`config.mk`:
```
export PLATFORM = asap7
export DESIGN_NAME = alu_filter_sequencer
export DESIGN_NICKNAME = d
export VERILOG_FILES = /design/src/rtl/alu_filter_sequencer.sv
export SDC_FILE = /design/constraint.sdc
export NUM_CORES = 1
export LEC_CHECK = 0
export ABC_AREA = 1
export BUFFER_PORTS_ARGS = -buffer_cell BUFx2_ASAP7_75t_R
export CAP_MARGIN = 20
export CELL_PAD_IN_SITES_DETAIL_PLACEMENT = 0
export CELL_PAD_IN_SITES_GLOBAL_PLACEMENT = 2
export CORE_MARGIN = 1
export CORE_UTILIZATION = 39
export CORNER = BC
export CTS_CLUSTER_DIAMETER = 20
export DETAILED_ROUTE_END_ITERATION = 12
export PLACE_DENSITY_LB_ADDON = 0.1
export SYNTH_ARGS = -nofsm -noshare
export SYNTH_HDL_FRONTEND = slang
export SYNTH_SLANG_ARGS = --single-unit
export TNS_END_PERCENT = 50
```
`constraint.sdc`:
```
# times in ps, capacitances in fF
create_clock -name clk -period 290 [get_ports clk]
set_clock_uncertainty 20 [all_clocks]
set_input_delay 14.5 -clock clk [delete_from_list [all_inputs] [get_ports clk]]
set_output_delay 14.5 -clock clk [all_outputs]
set_load 2 [all_outputs]
```
`src/rtl/alu_filter_sequencer.sv`:
```
// Drives the shared 16-bit ALU through add/shift steps to produce one smoothed pixel per request.
// Mode 0: (a + 2b + c) >> 2; mode 1: (a + b) >> 1.
//
// state | meaning
// IDLE  | ALU parked on IDLE_OP, waiting for start
// ADD1  | acc <= pa + pb
// ADD2  | acc <= acc + pb (mode 0 only)
// ADD3  | acc <= acc + pc (mode 0 only)
// SHR2  | result <= acc >> 2
// SHR1  | result <= acc >> 1
// DONE  | done pulse, ALU parked
module alu_filter_sequencer #(
  parameter int          DATA_W  = 16,
  parameter logic [3:0]  IDLE_OP = 4'b0001
) (
  input  logic              clk,
  input  logic              rst_n,
  input  logic              start,
  input  logic              mode,
  input  logic [DATA_W-1:0] pix_a,
  input  logic [DATA_W-1:0] pix_b,
  input  logic [DATA_W-1:0] pix_c,
  output logic [3:0]        alu_ctrl,
  output logic [DATA_W-1:0] alu_a,
  output logic [DATA_W-1:0] alu_b,
  input  logic [DATA_W-1:0] alu_c,
  output logic              busy,
  output logic              done,
  output logic [DATA_W-1:0] result
);

  localparam logic [3:0] OP_ADD  = 4'b0100;
  localparam logic [3:0] OP_SHR2 = 4'b0110;
  localparam logic [3:0] OP_SHR1 = 4'b0111;

  typedef enum logic [2:0] {
    S_IDLE, S_ADD1, S_ADD2, S_ADD3, S_SHR2, S_SHR1, S_DONE
  } state_t;

  state_t            state;
  logic              mode_q;
  logic [DATA_W-1:0] pa, pb, pc, acc;

  always_ff @(posedge clk or negedge rst_n) begin
    if (!rst_n) begin
      state  <= S_IDLE;
      mode_q <= 1'b0;
      pa     <= '0;
      pb     <= '0;
      pc     <= '0;
      acc    <= '0;
      result <= '0;
    end else begin
      case (state)
        S_IDLE: begin
          if (start) begin
            pa     <= pix_a;
            pb     <= pix_b;
            pc     <= pix_c;
            mode_q <= mode;
            state  <= S_ADD1;
          end
        end
        S_ADD1: begin
          acc   <= alu_c;
          state <= mode_q ? S_SHR1 : S_ADD2;
        end
        S_ADD2: begin
          acc   <= alu_c;
          state <= S_ADD3;
        end
        S_ADD3: begin
          acc   <= alu_c;
          state <= S_SHR2;
        end
        S_SHR2, S_SHR1: begin
          result <= alu_c;
          state  <= S_DONE;
        end
        S_DONE:  state <= S_IDLE;
        default: state <= S_IDLE;
      endcase
    end
  end

  // ALU buses decode from flops only, so pixel inputs never reach the ALU combinationally.
  always_comb begin
    alu_ctrl = IDLE_OP;
    alu_a    = '0;
    alu_b    = '0;
    case (state)
      S_ADD1: begin alu_ctrl = OP_ADD;  alu_a = pa;  alu_b = pb; end
      S_ADD2: begin alu_ctrl = OP_ADD;  alu_a = acc; alu_b = pb; end
      S_ADD3: begin alu_ctrl = OP_ADD;  alu_a = acc; alu_b = pc; end
      S_SHR2: begin alu_ctrl = OP_SHR2; alu_a = acc; end
      S_SHR1: begin alu_ctrl = OP_SHR1; alu_a = acc; end
      default: ;
    endcase
  end

  assign busy = (state != S_IDLE);
  assign done = (state == S_DONE);

endmodule

```
# Yosys cells after proc, flatten, opt, wreduce, memory -nomap -nowiden
# Index checks and enable logic that the tools add are counted.
[word_totals] ff_bits=84 in_bits=68 output_inout_bits=54 wordCells=27
[classes] n_eq_ne=7 mux=6 n_reduce_logical=7
[op_table] op="16-bit case mux with 2 select lines" count=2
[op_table] op="3-bit case mux with 5 select lines" count=1
[op_table] op="3-bit equality test, second input constant" count=3
[op_table] op="3-bit case mux with 3 select lines" count=1
[op_table] op="3-bit by 2-bit equality test with 1-bit output, second input constant" count=2
[op_table] op="3-bit 2-to-1 mux" count=2
[op_table] op="2-bit OR reduction" count=2
[op_table] op="4-bit OR reduction" count=1
[op_table] op="3-bit by 1-bit equality test with 1-bit output, second input constant" count=1
[op_table] op="3-bit zero test" count=1
[op_table] op="3-bit nonzero test" count=1
[op_table] op="3-bit OR reduction" count=1
[op_table] op="2-bit inequality test, second input constant" count=1
[op_table] op="2-bit AND reduction" count=1

# Longest topological paths before layout
# Gate-level depths: netlist (run 1).
[depth] ltp_word=3 mapped_depth=7 depth_no_buf=5

# Least setup slack after synthesis (run 1)
# Ideal clock, no wire load.
[synth_path] kind="register to output" from="register state[2]" to="output port alu_a[10]" arrival_time_ps=158.5 required_ps=255.5 slack_ps=97.0 path_stages_with_launch=7 cell_sequence="DFFASRHQNx1 -> BUFx6f -> INVx4 -> NOR3x2 -> AOI21x1 -> BUFx4f -> OAI21x1"
[synth_between] elab_chain_len=3 word_cells_on_any_way=7
[synth_lines] element="start: declaration" line_no="40" source="state_t state;"
[synth_lines] element="start signal: assignment" line_no="66" source="state <= mode_q ? S_SHR1 : S_ADD2;"
[synth_lines] element="3-bit by 2-bit equality test with 1-bit output / 3-bit equality test (equally long branches)" line_no="91" source="case (state)"
[synth_lines] element="4-bit OR reduction (no line)"
[synth_lines] element="16-bit case mux with 2 select lines *" line_no="91"
[synth_lines] element="end: declaration" line_no="24" source="output logic [DATA_W-1:0] alu_a,"
# Mark *: on every way between the ends. The rest lies on a longest branch, timed or not.

# Final worst setup path (run 1)
[layout_path] from="register state[0]" to="output port alu_b[14]"
[layout_between] elab_chain_len=3 word_cells_on_any_way=5
[layout_lines] element="3-bit by 2-bit equality test with 1-bit output / 3-bit by 1-bit equality test with 1-bit output (equally long branches)" line_no="91"
[layout_lines] element="2-bit OR reduction (no line)"
[layout_lines] element="16-bit case mux with 2 select lines *" line_no="91"
[layout_lines] element="end: declaration" line_no="25" source="output logic [DATA_W-1:0] alu_b,"
# Marked as above.

==> run summary, run 1 <==
The number of unique standard cell types used by synthesis is 24. The number of register bits inferred by synthesis came out at 84. The number of rows created at floorplan came out at 48.

TritonCTS built the clock tree. In the final routing, the length of wire on M2 measures 593 um. The fraction of layout instances using a drive strength above 1 is 48.3%. The path class of the tightest hold or removal check is in -> async. The minimum clock period came out at 273 ps. The sum of negative setup slack came out at 0 ps. After synthesis, the largest family of logic cells by area is simple AND/OR/NAND/NOR gates. The number of input and output port buffers inserted is 120. Setup repair after global routing left no endpoint under its margin. The CTS sink count came out at 84.

The most common cell after layout, fill and taps aside is BUFx2_ASAP7_75t_R. The global-route wire length before repair came out at around 2.5 mm. The total number of vias came out at 5,794. At the end of routability-driven placement, the weighted congestion stood at 0.560. For this run the aggregate overflow at the end of global routing stands at 0. The antenna diode count is 0.

The share of synthesized area occupied by flip-flops and latches came out at 46.4%. The run finished, with violations left. The routed via count divided by cell count is 5.54. The checks that failed: hold timing. The maximum fanout along the worst path came out at 16. The maximum count of clock buffers along a single path came out at 2. The synthesized-area fraction occupied by xor and xnor cells is 0.234%. The worst hold margin is -2.46 ps. The die width came out at 15.3 um. The number of max-slew violations in the final report is 0.

The overall routing resource usage came out at 8.43%. The top cell types in the final layout, fill and taps aside, are BUFx2_ASAP7_75t_R (401), NAND2x1_ASAP7_75t_R (131), DFFASRHQNx1_ASAP7_75t_R (84), TIEHIx1_ASAP7_75t_R (84), INVx1_ASAP7_75t_R (50). The cell taking the most area after synthesis is DFFASRHQNx1_ASAP7_75t_R. The number of nets in the layout is 1,013. The count of nets left with antenna violations once routing finished came out at 0. The synthesized netlist devotes 13.1% of its cell area to compound gates. The initial cell density of the core came out at 40.0%.

After detailed routing, the number of remaining DRC violations is 0. The leakage power came out at 54.5 nW. The pre-CTS worst setup slack came out at 51.7 ps.

After synthesis, the largest area contributor takes up a little under half of total cell area. At the worst endpoint, the arrival time is 238 ps. The standard cell core area is 171 um^2.

The worst-case headroom to the max-slew limit came out at 55.1%. After clock tree synthesis, the clock-pin slew on the worst setup and hold paths is 20 ps. Detailed routing placed a total of 832 um of wire on M3.

The post-synthesis cell area is 68.6 um^2. CTS placed an instance of BUFx4_ASAP7_75t_R at the clock tree root. The number of warnings printed during yosys synthesis is 1. The die area came out at between 200 and 250 um^2.

The maximum clock frequency came out at 3.66 GHz. The area share of fa/ha/maj cells after synthesis came out at 0%. Dividing the final minimum period by the clock period gives between 90% and 100%. The critical path data required time is 256 ps. The average cell area after synthesis came out at 0.146 um^2. At the pin with the least slew margin, the transition time is 144 ps. Detailed routing placed a total of 115 um of wire on M4.

Across the VDD grid, the largest voltage drop is roughly 7800 uV. CTS built an H-tree with a depth of 3. The detailed placer's ending HPWL came out at 1.01 mm. The cell area power density is 28,200 nW/um^2.

The worst setup path is captured at an output pin. The final worst slack is 17.1 ps. The simple-gate share of the synthesized area is approximately a third. Sorting the synthesized cells by area gives the leading types as DFFASRHQNx1_ASAP7_75t_R (46%), NAND2x1_ASAP7_75t_R (17%), NAND3x1_ASAP7_75t_R (11%).

STA classifies the critical path startpoint as a flip-flop. The clock latency on the worst-skew pair came out at approximately 47 ps. The total CTS buffers is 9. The violation count after the first detailed-routing iteration is 73. The number of global-route vias before repair is between 5,000 and 6,000. The average detailed-routed wire length per instance is 1.53 um. The count of final hold-check violations came to 12. Setup violations remaining at the end of the flow were counted as 0.

The class of the most critical setup path is reg -> out. The vertical die dimension is roughly 15 um. Compared with the post-synthesis result, the final layout area differs by 52.5%. The number of standard cells after synthesis came out at 469. After clock tree synthesis, the repair step resized 0 gates. The wire length reported by the detailed router is 1.61 mm.

The max-cap violation count is 0. The largest net degree at the start of global routing is between 60 and 70. The iteration count of the initial detailed-routing pass is 2. The I/O pin count is 122.
## state kept, by name (all words and copies together) (netlist names)
name	cells
acc	16
mode_q	1
pa	16
pb	16
pc	16
result	16
state	3
## critical path, cell delays in order (launching register included)
cell                     delay [ps]
DFFASRHQNx1_ASAP7_75t_R          51
BUFx3_ASAP7_75t_R                25
INVx2_ASAP7_75t_R                 9
AND3x1_ASAP7_75t_R               25
NOR2x2_ASAP7_75t_R               33
OAI21x1_ASAP7_75t_R              19
BUFx2_ASAP7_75t_R                19
## stage by stage
stage	power (mW)	util [%]	hold slack, ps	instances	cell area [um^2]
final	2.95	61.1	-2.46	1046	105
after global routing	3.07	61.1	1.59	1046	105
after CTS	2.81	55.6	-39.1	919	95.3
after detailed placement	2.37	48.0	11.1	747	82.2
after global placement	2.34	47.8	11.1	746	82.0
after floorplan	2.05	-	-22.4	552	72.3
## cells by family (layout without fill, tap and decap cells)
kind of cell,count (synthesis),in the layout
buf+inv,86,484
xor+xnor,1,1
flops,84,84
simple gates,208,208
other cells,2,85
compound gates,88,88
## where the power goes
group	switching [mW]	internal [mW]	leakage (nW)
Sequential	0.137	0.743	9.70
Combinational	0.946	0.842	43.5
Clock	0.162	0.123	1.36
Total	1.24	1.71	54.5
## cells in the mapped netlist (all sizes together)
| cell type | count |
|---|---|
| AOI21 | 1 |
| DFFASRHQN | 84 |
| AND3 | 3 |
| NOR3 | 1 |
| INV | 53 |
| AO21 | 35 |
| NAND2 | 133 |
| TIEHI | 1 |
| NAND3 | 49 |
| AO22 | 1 |
| OA21 | 18 |
| XOR2 | 1 |
| BUF | 33 |
| AND2 | 1 |
| OAI21 | 33 |
| TIELO | 1 |
| NOR2 | 21 |
## what timing repair did
action	in CTS	in global routing
endpoints found under the hold margin	110	31
setup buffers	0	2
setup endpoints to repair	0	1
hold buffers	156	125
## per-layer routing
| metal | vias up | GRT usage (%) | part of all wire [%] |
|---|---|---|---|
| M1 | 2330 | - | - |
| M2 | 3143 | 17.8 | 37 |
| M3 | 257 | 17.7 | 52 |
| M4 | 64 | 2.49 | 7.2 |
| M5 | 0 | 3.15 | 4.0 |
| M6 | 0 | 0 | 0 |
| M7 | - | 0 | 0 |
## path summary, 6_finish.rpt
path,from,end,slack (ps),depth (start not counted)
max,state[0],alu_b[14],17,6
min,rst_n,acc[12],-2,5
max reg2reg,state[1],pb[11],48,7
min reg2reg,acc[11],acc[11],31,2
max in group asynchronous,rst_n,acc[2],214,5
min in group clk,alu_c[9],acc[9],8,6
## cell type report
cell class	instances	area, um^2
Clock buffer	11	1.33
Tie cell	85	3.72
Inverter	53	2.39
Sequential cell	84	31.8
Fill cell	1001	66.8
Multi-Input combinational cell	297	31.4
Tap cell	96	2.80
Timing Repair Buffer	415	30.8
Clock inverter	5	0.408
(Power assumes the default switching activity.)
==> run 2: changes to the inputs <==
- HOLD_SLACK_MARGIN: default -> 5.0
- SKIP_LAST_GASP: default -> 1
==> run summary, run 2 (same netlist as run 1, synthesis figures left out) <==
The element type at the critical path end is an output pin. The number of input and output port buffers inserted is 120. Dividing total power by cell area gives a power density of approximately 28,000 nW/um^2.

The post-route netlist has roughly half of its cells at a drive strength greater than 1. The number of fill cells came out at 1,000. In the final layout, the multi-input gates occupy approximately 31 um^2. The routed via count divided by cell count is 5.53. The routability-driven placement congestion ratio came out at 0.560. The switching power summed over all nets is about 1.2 mW. In the layout the commonest cells are BUFx2_ASAP7_75t_R (405), NAND2x1_ASAP7_75t_R (131), DFFASRHQNx1_ASAP7_75t_R (84), TIEHIx1_ASAP7_75t_R (84), INVx1_ASAP7_75t_R (50). TritonCTS built the clock tree. The critical path data required time is approximately 260 ps. The class of the tightest hold or removal check is in -> reg. Combinational cells account for 60.6% of the total power. The standard cell core area came out at 171 um^2. For this configuration, the core starts out at a cell density of 40.0%. The internal portion of the total power is 1.71 mW. The later pin in the worst-skew pair is clocked with a latency of 47 ps. The share of total power dissipated in the clock network is 9.6%. The slowest stage of the critical path belongs to the cell DFFASRHQNx1_ASAP7_75t_R. The number of design rule violations left after detail routing came out at 0. The detailed placer's ending HPWL came out at roughly 1.0 mm. The antenna diode count is 0. The leakage power is 54.7 nW. The tree is rooted in a BUFx4_ASAP7_75t_R. The worst-case headroom to the max-slew limit is 57.0%. The storage element area came out at 31.8 um^2. The wire length reported by the detailed router is 1.61 mm. The first TritonRoute pass finished after 2 iterations. The switching power as a share of total power is about 42%. The worst setup path is launched from a flip-flop. TritonCTS created 9 clock buffers. The arrival time at the worst endpoint is around 240 ps.

The CTS sink count is 84. The count of final hold-check violations is 0. The max-cap violation count came out at 0. The number of global-route vias before repair came out at 5,282. After routing the design area is 105 um^2. The number of failing setup endpoints in the final timing report came out at 0.

The worst stage delay on the critical path came out at 51 ps. The post-cts repair resize count is 0. The relative area change from synthesis to final layout is 53.0%. The I/O pin count is 122. Sequential cells burn between 20% and 30% of the power. The violation count after the first detailed-routing iteration came out at 84.

Dividing the detail-routed wire length by the instance count gives 1.53 um. After detailed routing, the M4 layer carries around 120 um of wire. The maximum clock frequency is 3.67 GHz. The critical path goes through BUFx3 > INVx2 > AND3x1 > NOR2x2 > OAI21x1 > BUFx2.

The global-route wire length before repair is 2.50 mm. The minimum clock period is between 200 and 300 ps. Summing over every cut layer, the via total after detailed routing is 5,811. Setup repair after global routing left no endpoint under its margin. The maximum fanout along the worst path is 16. The number of levels in the clock H-tree is 3. The number of max-slew violations in the final report is 0. After detailed routing, the wire length on M2 is approximately 590 um. The class of the most critical setup path is reg -> out. The number of routed nets with antenna violations came out at 0. The die area is around 230 um^2. Power comes to 2.95 mW.

The clock slew at the register clock pins of the worst setup and hold paths is 20 ps. The maximum count of clock buffers along a single path is 2. The number of nets in the layout is about 1,000. The die is 15.3 um wide. The largest net degree at the start of global routing came out at 68. The maximum VDD drop is 7750 uV. The M3 routed wirelength is roughly 840 um. The run finished with clean final reports. The total overflow left after global routing is 0. The period utilization is a little over nine tenths. The sum of negative setup slack came out at 0 ps.

The standard cell area after detailed placement came out at just over 80 um^2. The library cell used most frequently in the layout, excluding fill and tap cells, is BUFx2_ASAP7_75t_R. The number of rows created at floorplan is 48. The overall routing resource usage came out at under 10%. The worst hold margin is 7.71 ps. The slew at the pin closest to its max-slew limit came out at ~140 ps. The vertical die dimension came out at around 15 um.
## run 2: cell count changes in the layout (fill, tap and decap cells not counted), sizes merged
cell	previous run	this run
BUF	426	430
## run 2: final timing paths
check | slack [ps] | depth (start not counted) | endpoint | start
max reg2reg | 48 | 7 | pb[11] | state[1]
max in group asynchronous | 186 | 7 | result[9] | rst_n
max | 17 | 6 | alu_b[14] | state[0]
min | 8 | 6 | acc[2] | alu_c[2]
min in group asynchronous | 17 | 6 | result[7] | rst_n
min reg2reg | 31 | 2 | acc[11] | acc[11]
## run 2: power groups by stage
stage / combinational, mW / sequential (mW) / clock [mW]
after detailed placement: 1.47 / 0.902 / 0
after global placement: 1.44 / 0.899 / 0
after global routing: 1.88 / 0.891 / 0.302
final: 1.79 / 0.880 / 0.285
after floorplan: 1.17 / 0.874 / 0
after CTS: 1.63 / 0.888 / 0.289
## run 2: repair_timing
action | 4_1_cts | 5_1_grt
endpoints found under the setup margin | 0 | 1
endpoints found under the hold margin | 110 | 37
setup buffers | 0 | 2
hold buffers | 155 | 130
## run 2: area by class of cell
class	instances	share of cell area (%)
well taps	96	2.67
flip-flops and latches	84	30.3
multi-input cells	297	29.9
inverters	53	2.28
clock buffers	11	1.26
repair buffers	419	29.7
tie cells	85	3.54
clock inverters	5	0.389
## run 2: metrics by stage
stage,setup WS (ps),instances,utilization (%)
6_report,17.2,1050,61.2
5_1_grt,9.84,1050,61.2
4_1_cts,3.49,918,55.6
3_5_place_dp,51.7,747,48.0
3_3_place_gp,54.6,746,47.8
2_1_floorplan,97.0,552,-
## run 2: critical path: cells and delay by family (launching register included)
kind / cells / cell delay [ps]
compound gates: 1 / 19
buf+inv: 3 / 53
flops: 1 / 51
simple gates: 2 / 58
## run 2: per-layer routing
| metal | part of all wire [%] | global-route usage [%] | vias up |
|---|---|---|---|
| M7 | 0 | 0 | - |
| M5 | 4.0 | 3.15 | 0 |
| M6 | 0 | 0 | 0 |
| M3 | 52 | 17.8 | 253 |
| M4 | 7.5 | 2.52 | 64 |
| M1 | - | - | 2338 |
| M2 | 37 | 17.8 | 3156 |
